--- config.mk ---
export PLATFORM = ihp-sg13g2
export DESIGN_NAME = regfile_wb_arbiter
export DESIGN_NICKNAME = d
export VERILOG_FILES = /design/src/rtl/rv32_pkg.sv /design/src/rtl/wb_scoreboard.sv /design/src/rtl/regfile_wb_arbiter.sv
export SDC_FILE = /design/constraint.sdc
export NUM_CORES = 1
export LEC_CHECK = 0
export BUFFER_PORTS_ARGS = -buffer_cell sg13g2_buf_2
export CAP_MARGIN = 40
export CORE_ASPECT_RATIO = 2
export CORE_MARGIN = 20
export CORE_UTILIZATION = 55
export CTS_CLUSTER_DIAMETER = 40
export DETAILED_ROUTE_END_ITERATION = 10
export PLACE_DENSITY = 0.9
export SLEW_MARGIN = 0
export SYNTH_ARGS = -nofsm -noshare
export SYNTH_HDL_FRONTEND = slang
export SYNTH_SLANG_ARGS = --single-unit
--- constraint.sdc ---
create_clock -name CLK -period 2.9 [get_ports CLK]
set_input_delay 0.58 -clock CLK [delete_from_list [all_inputs] [get_ports CLK]]
set_output_delay 0.58 -clock CLK [all_outputs]
set_load 0.005 [all_outputs]
--- src/rtl/rv32_pkg.sv ---
// Shared constants and FSM encodings for the RV32IM register-file writeback path.
package rv32_pkg;

  localparam int XLEN   = 32;
  localparam int AW     = 5;
  localparam int REG_X0 = 0;

  typedef enum logic {
    ST_NORMAL  = 1'b0,
    ST_FORCE_B = 1'b1
  } arb_state_e;

endpackage

--- src/rtl/wb_scoreboard.sv ---
// Pending-write scoreboard: one bit per architectural register, set when a
// MUL/DIV op is issued and cleared when its result is accepted for writeback.
module wb_scoreboard
  import rv32_pkg::*;
#(
  parameter int AW = rv32_pkg::AW
) (
  input  logic          clk,
  input  logic          rst_n,
  input  logic          set_en,
  input  logic [AW-1:0] set_addr,
  input  logic          clr_en,
  input  logic [AW-1:0] clr_addr,
  input  logic [AW-1:0] rs1_addr,
  input  logic [AW-1:0] rs2_addr,
  input  logic [AW-1:0] rd_addr,
  output logic          rs1_busy,
  output logic          rs2_busy,
  output logic          rd_busy
);

  localparam int NREG = 1 << AW;

  logic [NREG-1:0] pending;
  logic [NREG-1:0] pending_next;

  // Next pending vector: clear first so a same-cycle set of the same index wins.
  always_comb begin
    // NOTE: every variable written here gets a default first, otherwise a
    // path that skips the assignment infers a latch.
    pending_next = pending;
    if (clr_en) pending_next[clr_addr] = 1'b0;
    if (set_en) pending_next[set_addr] = 1'b1;
    pending_next[REG_X0] = 1'b0;
  end

  // Pending register; x0 can never be pending.
  always_ff @(posedge clk or negedge rst_n) begin
    // NOTE: this vector is flops, not RAM, so it is reset: a hazard bit that
    // survived reset would stall ID on a write that will never arrive.
    if (!rst_n) begin
      pending <= '0;
    end else begin
      pending <= pending_next;
    end
  end

  // Read ports show registered state only; an issue this cycle is visible next cycle.
  assign rs1_busy = pending[rs1_addr];
  assign rs2_busy = pending[rs2_addr];
  assign rd_busy  = pending[rd_addr];

endmodule

--- src/rtl/regfile_wb_arbiter.sv ---
// Register-file write-port owner: arbitrates pipeline writeback (A, never
// stalls) against the MUL/DIV unit (B, valid/ready), forcing a one-cycle
// pipeline bubble when B has been denied too long.
module regfile_wb_arbiter
  import rv32_pkg::*;
#(
  parameter int XLEN         = rv32_pkg::XLEN,
  parameter int AW           = rv32_pkg::AW,
  parameter int STARVE_LIMIT = 4
) (
  input  logic            CLK,
  input  logic            RESET,
  input  logic            A_VALID,
  input  logic [AW-1:0]   A_ADDR,
  input  logic [XLEN-1:0] A_DATA,
  input  logic            B_VALID,
  input  logic [AW-1:0]   B_ADDR,
  input  logic [XLEN-1:0] B_DATA,
  output logic            B_READY,
  input  logic            ISSUE_VALID,
  input  logic [AW-1:0]   ISSUE_RD,
  input  logic [AW-1:0]   RS1_ADDR,
  input  logic [AW-1:0]   RS2_ADDR,
  output logic            RS1_BUSY,
  output logic            RS2_BUSY,
  output logic            RD_BUSY,
  output logic            STALL_PIPE,
  output logic            WB_WRITE,
  output logic [AW-1:0]   WB_ADDR,
  output logic [XLEN-1:0] WB_DATA,
  output logic            PROTO_ERR
);

  localparam int            CW       = $clog2(STARVE_LIMIT) + 1;
  localparam logic [CW-1:0] CNT_LAST = CW'(STARVE_LIMIT - 1);
  localparam logic [AW-1:0] ADDR_X0  = AW'(REG_X0);

  arb_state_e    state;
  logic [CW-1:0] wait_cnt;
  logic          force_b;
  logic          grant_a;
  logic          grant_b;
  logic          b_denied;

  // In FORCE_B the pipeline is bubbled, so B owns the port even if A misbehaves.
  assign force_b  = (state == ST_FORCE_B);
  assign grant_b  = RESET & B_VALID & (force_b | ~A_VALID);
  assign grant_a  = A_VALID & ~force_b;
  assign b_denied = B_VALID & A_VALID & ~force_b;
  assign B_READY  = grant_b;

  wb_scoreboard #(.AW(AW)) u_scoreboard (
    .clk      (CLK),
    .rst_n    (RESET),
    .set_en   (ISSUE_VALID & (ISSUE_RD != ADDR_X0)),
    .set_addr (ISSUE_RD),
    .clr_en   (grant_b),
    .clr_addr (B_ADDR),
    .rs1_addr (RS1_ADDR),
    .rs2_addr (RS2_ADDR),
    .rd_addr  (ISSUE_RD),
    .rs1_busy (RS1_BUSY),
    .rs2_busy (RS2_BUSY),
    .rd_busy  (RD_BUSY)
  );

  // Write-port register: latch the granted request; writes to x0 are dropped.
  always_ff @(posedge CLK or negedge RESET) begin
    // NOTE: state updates use <= so every flop samples pre-edge values,
    // independent of statement order.
    if (!RESET) begin
      WB_WRITE <= 1'b0;
      WB_ADDR  <= '0;
      WB_DATA  <= '0;
    end else if (grant_b) begin
      WB_WRITE <= (B_ADDR != ADDR_X0);
      WB_ADDR  <= B_ADDR;
      WB_DATA  <= B_DATA;
    end else if (grant_a) begin
      WB_WRITE <= (A_ADDR != ADDR_X0);
      WB_ADDR  <= A_ADDR;
      WB_DATA  <= A_DATA;
    end else begin
      WB_WRITE <= 1'b0;
    end
  end

  // Starvation FSM: count consecutive denials of B, then bubble the pipeline for one cycle.
  always_ff @(posedge CLK or negedge RESET) begin
    if (!RESET) begin
      state      <= ST_NORMAL;
      wait_cnt   <= '0;
      STALL_PIPE <= 1'b0;
      PROTO_ERR  <= 1'b0;
    end else begin
      case (state)
        ST_NORMAL: begin
          STALL_PIPE <= 1'b0;
          if (b_denied) begin
            if (wait_cnt == CNT_LAST) begin
              state      <= ST_FORCE_B;
              STALL_PIPE <= 1'b1;
              wait_cnt   <= '0;
            end else begin
              wait_cnt <= wait_cnt + CW'(1);
            end
          end else begin
            wait_cnt <= '0;
          end
        end
        ST_FORCE_B: begin
          // A request arriving during the bubble is lost; flag it permanently.
          STALL_PIPE <= 1'b0;
          wait_cnt   <= '0;
          state      <= ST_NORMAL;
          if (A_VALID) PROTO_ERR <= 1'b1;
        end
        default: begin
          state      <= ST_NORMAL;
          STALL_PIPE <= 1'b0;
          wait_cnt   <= '0;
        end
      endcase
    end
  end

endmodule

## Word level (Yosys, flattened, before mapping)

Index checks and enable logic that the tools add are counted.

- Add/subtract/negate cells: 1
- Order comparisons: 6
- Equality and inequality tests: 1
- Multiplexer cells: 24
- Bitwise operators: 12
- Reduce and logical (&&, ||, !) cells: 7

Operators by type and width:

| kind | number |
|---|---|
| $mux W32 | 4 |
| $and A32 B32 Y32 | 1 |
| $not A32 Y32 | 1 |
| $or A32 B32 Y32 | 1 |
| $lt A5 B6 Y1 const B | 4 |
| $bmux W1 S5 | 3 |
| $reduce_bool A5 Y1 | 3 |
| $demux W1 S5 | 2 |
| $ge A5 B1 Y1 const B | 2 |
| $mux W5 | 2 |
| $mux W1 | 9 |
| $and A1 B1 Y1 | 6 |
| $mux W3 | 2 |
| $pmux W3 S2 | 1 |
| $add A3 B1 Y3 const B | 1 |
| $eq A3 B2 Y1 const B | 1 |
| $logic_and A1 B1 Y1 | 2 |
| $not A1 Y1 | 2 |
| $pmux W1 S2 | 1 |
| $reduce_and A2 Y1 | 1 |
| $reduce_bool A2 Y1 | 1 |
| $or A1 B1 Y1 | 1 |

- Flip-flop bits (word level): 74
- Input bits: 94
- Output and inout port bits: 44
- Logic and storage cells: 58

## Depth between registers and ports, before layout

Gate-level depths: netlist of run 1.

- Depth in word-level cells: 9
- Depth in mapped cells: 7
- Mapped depth without buffers: 5

## Cells and area by module

A second synthesis of run 1 with hierarchy kept.

- Cells, all modules: 351
- Area, all modules: 7758.3 µm²

By module, submodules not included:

| module | instances | cells an instance | area each (µm²) | sequential area each (µm²) |
|---|---|---|---|---|
| wb_scoreboard | 1 | 205 | 3906.3 | 1518.7 |
| regfile_wb_arbiter | 1 | 146 | 3852.0 | 2106.5 |

## Least setup slack after synthesis of run 1

Ideal clock, no wire load.

- Path type: input to output
- From: in ISSUE_RD[0]
- To: out RD_BUSY
- Data arrival time: 1215 ps
- Data required time: 2320 ps
- Path slack: 1105 ps
- Cell stages on the path: 6
- Path buffers: 2
- Cell sequence: buf_8 buf_16 mux4_1 mux4_1 inv_1 a221oi_1

- Cells in the longest elaborated chain, start to end: 2

Ends and longest elaborated chain:

| item | line | source |
|---|---|---|
| start, declared | regfile_wb_arbiter.sv:21 | `input logic [AW-1:0] ISSUE_RD,` |
| $bmux W1 S5 | wb_scoreboard.sv:51 | `assign rd_busy = pending[rd_addr];` |
| $mux W1 (implied by the code) | wb_scoreboard.sv:51 |  |
| end, declared | regfile_wb_arbiter.sv:26 | `output logic RD_BUSY,` |

Every way passes these cells. The select of a mux whose other input is x is not followed.

## Worst setup path in the final report of run 1

Same ends and word-level chain as after synthesis.

==> results of run 1 <==
==> power by group through the flow <==
stage                     Sequential [uW]  Combinational [uW]  Clock [uW]
after detailed placement             1680                 457           0
final                                1670                 461        1170
after CTS                            1670                 459        1180
after floorplan                      1630                 299           0
after global placement               1670                 436           0
after global routing                 1690                 500        1220
==> critical path, delay by kind of cell <==
family	cells	cell delay, ns
and+or+nand+nor	1	0.09
muxes	1	0.28
buffers and inverters	3	0.47
AOI/OAI and AO/OA	2	0.16
==> final timing paths <==
kind                                  start  slack, ns  cells after the start                  endpoint
worst max-delay path            ISSUE_RD[0]       0.74                      7                   RD_BUSY
worst min-delay path            wait_cnt[2]       0.26                      1                   force_b
worst max register to register      force_b       1.67                      5  u_scoreboard.pending[29]
worst min register to register  wait_cnt[2]       0.26                      1                   force_b
max in group asynchronous             RESET       1.28                      6                WB_DATA[0]
min in group asynchronous             RESET       0.50                      1               WB_DATA[22]
==> logic make-up (layout without fill, tap and decap cells) <==
| kind of cell | count (synthesis) | in the layout |
|---|---|---|
| xor gates and xnor gates | 1 | 1 |
| DFF | 74 | 74 |
| buffers and inverters | 33 | 194 |
| AOI/OAI and AO/OA | 82 | 82 |
| muxes | 105 | 105 |
| and+or+nand+nor | 83 | 83 |
==> routing by layer <==
metal / up-vias / part of all wire / global-route usage
Metal1: 1788 / - / -
Metal2: 1715 / 0.52 / 0.279
Metal3: 175 / 0.41 / 0.138
Metal4: 4 / 0.074 / 0.00795
Metal5: - / 0.0011 / 0
==> per-stage QoR <==
stage	instance area (um^2)	hold slack (ns)
after floorplan	7810	0.234
after global placement	8880	0.244
after detailed placement	8880	0.258
after CTS	9660	0.269
after global routing	9660	0.290
final	9660	0.264
==> state kept, by name, indices dropped and copies added, names as in the netlist <==
name,flops
u_scoreboard.pending,31
force_b,1
WB_DATA,32
PROTO_ERR,1
WB_WRITE,1
WB_ADDR,5
wait_cnt,3
==> layout by cell type, fill, tap and decap left out, types with 2 or more instances in the layout <==
cell               n
sg13g2_nor4_1      2
sg13g2_or2_1       2
sg13g2_nor2_1      9
sg13g2_nand2b_1   14
sg13g2_nand3b_1    6
sg13g2_a21oi_1     2
sg13g2_dfrbpq_1   74
sg13g2_buf_1      32
sg13g2_mux4_1     15
sg13g2_nand2_1    12
sg13g2_a22oi_1     5
sg13g2_mux2_1     90
sg13g2_nor2b_1    12
sg13g2_a221oi_1    5
sg13g2_nor3_1      4
sg13g2_o21ai_1    69
sg13g2_and2_1      3
sg13g2_inv_1       8
sg13g2_nand4_1     2
sg13g2_buf_2     137
sg13g2_nand3_1    11
sg13g2_buf_16     16
==> cell type report <==
| type | instances | area share |
|---|---|---|
| clock buffer | 17 | 0.0776 |
| sequential | 74 | 0.375 |
| multi-input combinational | 271 | 0.390 |
| timing repair buffer | 169 | 0.153 |
| inverter | 2 | 0.00113 |
| clock inverter | 6 | 0.00338 |
==> metrics.md, run 1 <==
| Metric | Value |
|---|---|
| Final #Nets | `about 630` |
| Count of different cell masters after synthesis | `32` |
| Cell count after placement | `516` |
| Hold/Removal Path Class | `reg -> reg` |
| Metal4 wirelength from detailed routing | `1.39 mm` |
| Synthesized-area fraction occupied by and/or/nand/nor cells | `0.0981` |
| Routed length on Metal2 | `9.64 mm` |
| Worst-case clock skew | `0.00440 ns` |
| Fraction of final layout cells with drive strength greater than 1 | `0.291` |
| Mapped Cells | `378` |
| Vert. Die Dim | `between 200 and 250 um` |
| Commonest register cell after synthesis | `sg13g2_dfrbpq_1` |
| Wire length of the first global-routing pass | `around 28 mm` |
| Number of setup violations in the final report | `0` |
| Signal arrival time at the worst endpoint | `between 1.5 and 2 ns` |
| Critical path class | `in -> out` |
| Yosys warning total | `1` |
| PostCTS Resize Cnt | `0` |
| Area grow syn2layout | `23.8%` |
| Fraction of post-synthesis cell area in the top cell type by area | `0.464` |
| Tap Count | `0` |
| Final Power | `3300 uW` |
| Clk network pwr share | `0.354` |
| Maximum resistive drop on vdd | `3570 uV` |
| PwrDens | `342 nW/um^2` |
| Count of maximum capacitance violations | `0` |
| Maximum buffer depth of the clock tree | `2` |
| Static leakage | `0.336 uW` |
| Part of the Yosys area used for sequential elements | `0.464` |
| Type of destination of the critical path | `primary output` |
| Fmax | `approximately 460 MHz` |
| Pin count of the biggest net entering global routing | `17` |
| Antenna viol nets, final | `0` |
| Fin crit share | `0.745` |
| Number of filler instances in the final layout | `585` |
| Pre-antenna DRT Iters | `4` |
| Proportion of power drawn by flip-flops and latches | `0.507` |
| Multi-input gate area | `3770 um^2` |
| Antenna fix cells | `0` |
| H-tree Lvls | `4` |
| Rows | `43` |
| Clock Root Buffer | `sg13g2_buf_8` |
| Initial antenna violation count | `0` |
| Worst path cell trace | `buf_2 > buf_1 > mux4_1 > nand2b_1 > o21ai_1 > a221oi_1 > buf_2` |
| Post-Syn Area per Cell | `between 20 and 25 um^2` |
| Max-fanout violation count | `1` |
| Worst-skew pair later-pin latency | `between 0.2 and 0.3 ns` |
| Total negative slack for setup checks | `0 ns` |
| Switching part of the total | `0.194` |
| Clock sinks | `74` |
| Transition time at the pin with the least slew margin | `0.456 ns` |
| Number of design-rule violations left by the first detailed-router iteration | `between 300 and 400` |
| Via-to-Cell Ratio | `6.83` |
| Most common cell type on the critical path | `sg13g2_buf_2` |
| Post-synthesis sequential element count | `74` |
| Vias in the first global route | `around 3,700` |
| Most frequently used cell type in the post-synthesis netlist | `sg13g2_mux2_1` |
| Required time of the critical path | `~2.3 ns` |
| # DRC | `0` |
| Worst setup slack after placement | `0.745 ns` |
| Cell Area, Synth | `7810 um^2` |
| Min cycle time layout | `2.16 ns` |
| Share of synthesized area spent on multiplexers | `0.282` |
| Hpwl dp | `between 15 and 20 mm` |
| DR WL/cell | `approximately 35 um` |
| Starting density of the core | `0.572` |
| Number of buffers added to fix hold violations after cts | `0` |
| P_int | `2660 uW` |
| Critical path's largest stage delay | `0.28 ns` |
| Final cell utilization of the core | `0.708` |
| Global-route congestion overflow total | `0` |
| CP max-delay cell | `sg13g2_mux4_1` |
| Die extent in x | `124 um` |
| Top cells by area in the synthesized netlist | `sg13g2_dfrbpq_1 46%, sg13g2_mux2_1 21%, sg13g2_o21ai_1 8.0%` |
| Post-synthesis share of cell area spent on xor and xnor gates | `0.00186` |
| Sw Pwr | `about 640 uW` |
| Overall via count from detail_route | `3,682` |
| Largest family of logic cells by synthesized area | `multiplexers` |
| Number of CTS-inserted buffers | `17` |
| I/O Buffers | `137` |
| Metal3 layer wire length in the routed design | `7.60 mm` |
| Setup repair after global routing missed its margin | `no` |
| Share of power burned in combinational logic | `0.140` |
| Number of I/O pins | `138` |
| Overall track demand over capacity in global routing | `0.101` |
| Kind of start point of the critical path | `input pin` |
| Compound-Gate Fraction of Synth Area | `0.100` |
| Detailed-route wire length | `18.7 mm` |
| Total setup buffers inserted after CTS | `0` |
| Cell type with the largest total area after synthesis | `sg13g2_dfrbpq_1` |
| Area enclosed by the die boundary | `25,900 um^2` |
| Total core area | `between 10,000 and 15,000 um^2` |
| Worst slew slack as a fraction of its limit | `0.818` |
| Maximum fanout along the worst path | `8` |
| Final hold violation count | `0` |
| Number of standard cells in the final layout excluding fillers | `539` |
| Area taken by flip-flops and latches | `3630 um^2` |
| Clock tree from TritonCTS | `built` |
| Placer's final routability congestion estimate | `0.611` |
| Clock-pin slew reported for the worst setup and hold paths after clock tree synthesis | `about 0.030 ns` |
| Post-Syn Nets | `around 470` |
| Status | `complete, but fails checks` |
| Cell types with the highest counts after synthesis | `90 x sg13g2_mux2_1, 74 x sg13g2_dfrbpq_1, 69 x sg13g2_o21ai_1` |
| Slew Limit Fails | `0` |
| Violated checks | `max-fanout violations` |
| Final worst-path setup slack | `roughly 0.74 ns` |
Power figures use the tool's default switching activity.
==> run 2: changes to the inputs <==
--- a/config.mk
+++ b/config.mk
@@ -9,10 +9,10 @@
 export CAP_MARGIN = 40
 export CORE_ASPECT_RATIO = 2
 export CORE_MARGIN = 20
-export CORE_UTILIZATION = 55
+export CORE_UTILIZATION = 48
 export CTS_CLUSTER_DIAMETER = 40
 export DETAILED_ROUTE_END_ITERATION = 10
-export PLACE_DENSITY = 0.9
+export PLACE_DENSITY = 0.84
 export SLEW_MARGIN = 0
 export SYNTH_ARGS = -nofsm -noshare
 export SYNTH_HDL_FRONTEND = slang
==> constraint.sdc (replaced) <==
create_clock -name CLK -period 1.8 [get_ports CLK]
set_input_delay 0.36 -clock CLK [delete_from_list [all_inputs] [get_ports CLK]]
set_output_delay 0.36 -clock CLK [all_outputs]
set_load 0.005 [all_outputs]
==> metrics.md, run 2 (same netlist as run 1, synthesis figures left out) <==
| Metric | Value |
|---|---|
| Status | `complete, but fails checks` |
| Setup repair after global routing missed its margin | `no` |
| Total negative slack for setup checks | `0 ns (unchanged)` |
| Metal4 wirelength from detailed routing | `1.75 mm (+26%)` |
| Critical path destination | `RD_BUSY` |
| Flip-flop count of the largest register after layout | `32 (unchanged)` |
| Type of destination of the critical path | `primary output` |
| Fmax | `just under 600 MHz` |
| I/O Buffers | `137 (unchanged)` |
| H-tree Lvls | `4 (unchanged)` |
| Maximum buffer depth of the clock tree | `2 (unchanged)` |
| Antenna fix cells | `0 (unchanged)` |
| Final #Nets | `634 (+0.79%)` |
| Pin count of the biggest net entering global routing | `17 (unchanged)` |
| Top library cells by usage in the layout, fill and taps aside | `137 x sg13g2_buf_2, 90 x sg13g2_mux2_1, 74 x sg13g2_dfrbpq_1` |
| Total setup buffers inserted after CTS | `0 (unchanged)` |
| Antenna viol nets, final | `0 (unchanged)` |
| Clock tree from TritonCTS | `built` |
| Area enclosed by the die boundary | `28,700 um^2 (+11%)` |
| Maximum resistive drop on vdd | `8040 uV (+130%)` |
| Largest regs | `WB_DATA: 32 flops, u_scoreboard.pending: 31 flops, WB_ADDR: 5 flops` |
| Signal arrival time at the worst endpoint | `1.32 ns (-0.26 ns)` |
| Final hold violation count | `0 (unchanged)` |
| Initial antenna violation count | `0 (unchanged)` |
| Clock sinks | `74 (unchanged)` |
| Violated checks | `max-fanout violations` |
| PostCTS Resize Cnt | `0 (unchanged)` |
| Wire length of the first global-routing pass | `28.3 mm (+1.6%)` |
| Cell count of the worst reg-to-reg path | `5 (unchanged)` |
| Count of maximum capacitance violations | `0 (unchanged)` |
| Tap Count | `0 (unchanged)` |
| Total core area | `15,900 um^2 (+17%)` |
| Top layer in use | `Metal4` |
| Critical path class | `in -> out` |
| Rows | `47 (+9.3%)` |
| Maximum fanout along the worst path | `7 (-1)` |
| Number of design-rule violations left by the first detailed-router iteration | `284 (-24%)` |
| Minimum setup slack among reg-to-reg paths | `0.69 ns (-0.98 ns)` |
| Routed length on Metal2 | `9.26 mm (-3.9%)` |
| Max-fanout violation count | `1 (unchanged)` |
| Static leakage | `0.474 uW (+41%)` |
| Detailed-route wire length | `18.9 mm (+1.1%)` |
| Kind of start point of the critical path | `input pin` |
| Fin crit share | `0.934` |
| PwrDens | `547 nW/um^2 (+60%)` |
| Worst slew slack as a fraction of its limit | `0.863 (+0.0444)` |
| Worst-case clock skew | `0.00475 ns (+0.000348 ns)` |
| Placer's final routability congestion estimate | `0.617 (+0.98%)` |
| Area grow syn2layout | `24.2%` |
| Number of CTS-inserted buffers | `17 (unchanged)` |
| Clock Root Buffer | `sg13g2_buf_8` |
| Clock-pin slew reported for the worst setup and hold paths after clock tree synthesis | `0.03 ns (about the same)` |
| Final cell utilization of the core | `0.608 (-0.0995)` |
| Overall via count from detail_route | `3,741 (+1.6%)` |
| Final Power | `5310 uW (+61%)` |
| Worst-skew pair later-pin latency | `0.29 ns (about the same)` |
| DR WL/cell | `34.7 um (+0.20%)` |
| Slew Limit Fails | `0 (unchanged)` |
| Number of I/O pins | `138 (unchanged)` |
| Critical R2R Launch | `force_b` |
| Register with the most flip-flops | `WB_DATA` |
| Transition time at the pin with the least slew margin | `0.344 ns (-0.111 ns)` |
| Cell depth of the worst hold path | `2 (+1)` |
| Global-route congestion overflow total | `0 (unchanged)` |
| Metal3 layer wire length in the routed design | `7.85 mm (+3.3%)` |
| Vias in the first global route | `3,707 (-0.78%)` |
| Hpwl dp | `15.8 mm (+3.1%)` |
| Vert. Die Dim | `220 um (+5.7%)` |
| # DRC | `0 (unchanged)` |
| Fraction of final layout cells with drive strength greater than 1 | `0.289 (-0.00268)` |
| Via-to-Cell Ratio | `6.88 (+0.67%)` |
| Pre-antenna DRT Iters | `4 (unchanged)` |
| Min cycle time layout | `1.68 ns` |
| Required time of the critical path | `1.44 ns (-0.88 ns)` |
| Crit path launch | `ISSUE_RD[0]` |
| Most frequent standard cell in the layout excluding fill and tap cells | `sg13g2_buf_2` |
| Die extent in x | `130 um (+4.8%)` |
| Hold/Removal Path Class | `in -> reg` |
| End of the worst register-to-register path | `u_scoreboard.pending[30]` |
| Starting density of the core | `0.490 (-0.0822)` |
| Overall track demand over capacity in global routing | `0.0926 (-0.00823)` |
| Number of setup violations in the final report | `0 (unchanged)` |
| Number of buffers added to fix hold violations after cts | `0 (unchanged)` |
run 2: layer usage:
layer   GRT usage  up-vias
Metal1          -     1798
Metal2      0.254     1742
Metal3      0.129      201
Metal4    0.00584        0
Metal5          0        -
run 2: through the flow:
| stage | instances | instance area, um^2 | setup WS (ns) | hold WS (ns) |
|---|---|---|---|---|
| floorplan | 378 | 7810 | 0.445 | 0.234 |
| global placement | 521 | 8920 | 0.156 | 0.247 |
| detailed placement | 521 | 8920 | 0.138 | 0.250 |
| CTS | 544 | 9700 | 0.135 | 0.237 |
| global route | 544 | 9700 | 0.0733 | 0.229 |
| finish | 544 | 9700 | 0.118 | 0.251 |
run 2: power by group:
| group | internal [uW] | switching, uW |
|---|---|---|
| combinational | 433 | 310 |
| sequential | 2520 | 173 |
| clock | 1340 | 538 |
| total | 4290 | 1020 |
run 2: worst min path at each step:
| stage | start | slack (ns) | endpoint |
|---|---|---|---|
| 2_1_floorplan | wait_cnt[2] | 0.23 | force_b |
| 3_3_place_gp | wait_cnt[2] | 0.25 | force_b |
| 3_5_place_dp | wait_cnt[2] | 0.25 | force_b |
| 4_1_cts | B_VALID | 0.24 | wait_cnt[2] |
| 5_1_grt | A_DATA[2] | 0.23 | WB_DATA[2] |
| 6_report | B_VALID | 0.25 | wait_cnt[2] |
run 2: area by class of cell:
| type | count | area [um^2] |
|---|---|---|
| clock buffers | 17 | 749 |
| clock inverters | 6 | 32.7 |
| fillers | 775 | 6250 |
| inverters | 2 | 10.9 |
| multi-input cells | 271 | 3770 |
| flip-flops and latches | 74 | 3630 |
| repair buffers | 174 | 1510 |
run 2: worst max-delay path, cell delays in order:
cell and delay (ns):
sg13g2_buf_2 0.15, sg13g2_buf_1 0.22, sg13g2_mux2_1 0.20, sg13g2_a22oi_1 0.09, sg13g2_o21ai_1 0.07, sg13g2_nor2_1 0.07
sg13g2_a221oi_1 0.05, sg13g2_buf_2 0.11
==> run 3: changes to the inputs <==
--- a/config.mk
+++ b/config.mk
@@ -5,6 +5,7 @@
 export SDC_FILE = /design/constraint.sdc
 export NUM_CORES = 1
 export LEC_CHECK = 0
+export ABC_AREA = 1
 export BUFFER_PORTS_ARGS = -buffer_cell sg13g2_buf_2
 export CAP_MARGIN = 40
 export CORE_ASPECT_RATIO = 2
==> metrics.md, run 3 <==
| Metric | Value |
|---|---|
| Status | `complete, but fails checks` |
| Violated checks | `max-fanout violations` |
| Commonest register cell after synthesis | `sg13g2_dfrbpq_1` |
| Worst-case clock skew | `0.00479 ns (+0.0000392 ns)` |
| Hpwl dp | `17.9 mm (+13%)` |
| Cell count after placement | `723 (+39%)` |
| Area enclosed by the die boundary | `28,300 um^2 (-1.4%)` |
| Number of CTS-inserted buffers | `17 (unchanged)` |
| Post-synthesis sequential element count | `74 (unchanged)` |
| Pre-antenna DRT Iters | `5 (+1)` |
| Clock-pin slew reported for the worst setup and hold paths after clock tree synthesis | `0.03 ns (about the same)` |
| Register with the most flip-flops | `WB_DATA` |
| Share of power burned in combinational logic | `0.126 (-0.014)` |
| Min cycle time layout | `1.62 ns (-0.0645 ns)` |
| Worst slew slack as a fraction of its limit | `0.876 (+0.0131)` |
| Clock Root Buffer | `sg13g2_buf_8` |
| Clk network pwr share | `0.359 (+0.006)` |
| Critical R2R Launch | `force_b` |
| Via-to-Cell Ratio | `6.40 (-7.0%)` |
| I/O Buffers | `137 (unchanged)` |
| Cell Area, Synth | `7670 um^2 (-1.8%)` |
| Rows | `46 (-2.1%)` |
| Antenna fix cells | `0 (unchanged)` |
| Most frequent standard cell in the layout excluding fill and tap cells | `sg13g2_buf_2` |
| Routed length on Metal2 | `10.2 mm (+10%)` |
| Tap Count | `0 (unchanged)` |
| Placer's final routability congestion estimate | `0.635 (+2.9%)` |
| Maximum resistive drop on vdd | `14,600 uV (+82%)` |
| P_int | `4130 uW (-3.7%)` |
| Total setup buffers inserted after CTS | `0 (unchanged)` |
| Cell type with the largest total area after synthesis | `sg13g2_dfrbpq_1` |
| DR WL/cell | `28.8 um (-17%)` |
| Worst hold slack | `0.260 ns (+0.00886 ns)` |
| End of the worst register-to-register path | `WB_DATA[21]` |
| Transition time at the pin with the least slew margin | `0.311 ns (-0.0329 ns)` |
| Number of buffers added to fix hold violations after cts | `0 (unchanged)` |
| # DRC | `0 (unchanged)` |
| Total negative slack for setup checks | `0 ns (unchanged)` |
| Setup repair after global routing missed its margin | `no` |
| Cell depth of the worst hold path | `3 (+1)` |
| Top cells by area in the synthesized netlist | `sg13g2_dfrbpq_1 47%, sg13g2_nand2_1 13%, sg13g2_o21ai_1 9.9%` |
| Total core area | `15,400 um^2 (-3.2%)` |
| Wire length of the first global-routing pass | `32.6 mm (+15%)` |
| Fmax | `618 MHz (+4.0%)` |
| Initial antenna violation count | `0 (unchanged)` |
| Clock sinks | `74 (unchanged)` |
| Post-Syn Area per Cell | `13.5 um^2 (-35%)` |
| Slew Limit Fails | `0 (unchanged)` |
| Part of the Yosys area used for sequential elements | `0.473 (+0.00851)` |
| Sink of the worst hold path | `WB_ADDR[1]` |
| Global-route congestion overflow total | `0 (unchanged)` |
| Count of different cell masters after synthesis | `22 (-31%)` |
| Sw Pwr | `1090 uW (+7.0%)` |
| Fraction of final layout cells with drive strength greater than 1 | `0.227 (-0.0621)` |
| Metal4 wirelength from detailed routing | `2.74 mm (+57%)` |
| Fraction of post-synthesis cell area in the top cell type by area | `0.473 (+0.00851)` |
| Worst-skew pair later-pin latency | `0.29 ns (about the same)` |
| Post-Syn Nets | `662 (+40%)` |
| Final #Nets | `836 (+32%)` |
| Hold path startpoint | `A_ADDR[1]` |
| Minimum setup slack among reg-to-reg paths | `0.58 ns (-0.11 ns)` |
| Largest regs | `WB_DATA: 32 flops, u_scoreboard.pending: 31 flops, WB_ADDR: 5 flops` |
| Clock tree from TritonCTS | `built` |
| Count of maximum capacitance violations | `0 (unchanged)` |
| Die extent in x | `129 um (-0.62%)` |
| Top layer in use | `Metal5` |
| Area grow syn2layout | `27.6%` |
| Max-fanout violation count | `1 (unchanged)` |
| Static leakage | `0.424 uW (-11%)` |
| Final hold violation count | `0 (unchanged)` |
| Starting density of the core | `0.497 (+0.00700)` |
| Number of I/O pins | `138 (unchanged)` |
| Critical path class | `in -> out` |
| Signal arrival time at the worst endpoint | `1.26 ns (-0.06 ns)` |
| Required time of the critical path | `1.44 ns (about the same)` |
| Number of setup violations in the final report | `0 (unchanged)` |
| Pin count of the biggest net entering global routing | `17 (unchanged)` |
| Number of design-rule violations left by the first detailed-router iteration | `356 (+25%)` |
| Fin crit share | `0.898 (-0.0358)` |
| H-tree Lvls | `4 (unchanged)` |
| PwrDens | `534 nW/um^2 (-2.5%)` |
| Metal3 layer wire length in the routed design | `8.50 mm (+8.3%)` |
| Cell types with the highest counts after synthesis | `137 x sg13g2_nand2_1, 84 x sg13g2_o21ai_1, 74 x sg13g2_dfrbpq_1` |
| Most frequently used cell type in the post-synthesis netlist | `sg13g2_nand2_1` |
| PostCTS Resize Cnt | `0 (unchanged)` |
| Yosys warning total | `1 (unchanged)` |
| Hold/Removal Path Class | `in -> reg` |
| Detailed-route wire length | `21.5 mm (+14%)` |
| Overall via count from detail_route | `4,771 (+28%)` |
| Vias in the first global route | `4,596 (+24%)` |
| Overall track demand over capacity in global routing | `0.107 (+0.0146)` |
| Cell count of the worst reg-to-reg path | `7 (+2)` |
| Maximum buffer depth of the clock tree | `2 (unchanged)` |
| Top library cells by usage in the layout, fill and taps aside | `139 x sg13g2_buf_2, 137 x sg13g2_nand2_1, 84 x sg13g2_o21ai_1` |
| Flip-flop count of the largest register after layout | `32 (unchanged)` |
| Maximum fanout along the worst path | `8 (+1)` |
| Mapped Cells | `568 (+50%)` |
| Switching part of the total | `0.209 (+0.0169)` |
| Kind of start point of the critical path | `input pin` |
| Vert. Die Dim | `219 um (-0.74%)` |
| Proportion of power drawn by flip-flops and latches | `0.515 (+0.008)` |
| Antenna viol nets, final | `0 (unchanged)` |
| Number of standard cells in the final layout excluding fillers | `746 (+37%)` |
| Type of destination of the critical path | `primary output` |
run 3: metal layers:
layer / vias to the layer above / GRT usage
Metal2: 2135 / 0.268
Metal5: - / 0
Metal1: 2308 / -
Metal4: 2 / 0.0242
Metal3: 326 / 0.149
run 3: how the worst max path moves through the flow:
stage | slack [ns] | to | depth (start not counted) | start
3_5_place_dp | 0.23 | RD_BUSY | 9 | ISSUE_RD[0]
3_3_place_gp | 0.27 | RD_BUSY | 9 | ISSUE_RD[0]
6_report | 0.18 | RD_BUSY | 9 | ISSUE_RD[0]
4_1_cts | 0.22 | RD_BUSY | 9 | ISSUE_RD[0]
5_1_grt | 0.09 | RD_BUSY | 9 | ISSUE_RD[0]
2_1_floorplan | 0.48 | RS1_BUSY | 9 | RS1_ADDR[2]
run 3: final cells by class:
cell class / instances / area, um^2
Inverter: 67 / 370
Sequential cell: 74 / 3630
Clock buffer: 17 / 749
Timing Repair Buffer: 185 / 1590
Multi-Input combinational cell: 397 / 3410
Fill cell: 782 / 5660
Clock inverter: 6 / 32.7
run 3: cells by family (layout without fill, tap and decap cells):
family,count (synthesis),count (layout),share of synthesized area
DFF,74,74,0.473
buffers and inverters,97,275,0.0824
and+or+nand+nor,260,260,0.276
AOI/OAI and AO/OA,137,137,0.169
run 3: through the flow:
step | power, uW | setup slack (ns) | util | area, um^2
floorplan | 2980 | 0.480 | - | 7670
global placement | 3310 | 0.273 | 0.583 | 9000
detailed placement | 3350 | 0.228 | 0.583 | 9000
CTS | 5240 | 0.223 | 0.634 | 9780
global route | 5420 | 0.0902 | 0.634 | 9780
finish | 5220 | 0.183 | 0.634 | 9780
run 3: power groups by stage:
stage          Combinational [uW]  Sequential, uW  Clock (uW)
6_report                      657            2690        1870
3_5_place_dp                  645            2700           0
4_1_cts                       652            2690        1900
5_1_grt                       732            2720        1970
3_3_place_gp                  617            2700           0
2_1_floorplan                 350            2630           0
run 3: critical path: stages:
cell            delay, ns
sg13g2_buf_2         0.08
sg13g2_inv_1         0.05
sg13g2_nor2_1        0.24
sg13g2_buf_1         0.15
sg13g2_a22oi_1       0.08
sg13g2_a21oi_1       0.09
sg13g2_nor2_1        0.05
sg13g2_nand3_1       0.06
sg13g2_buf_2         0.10
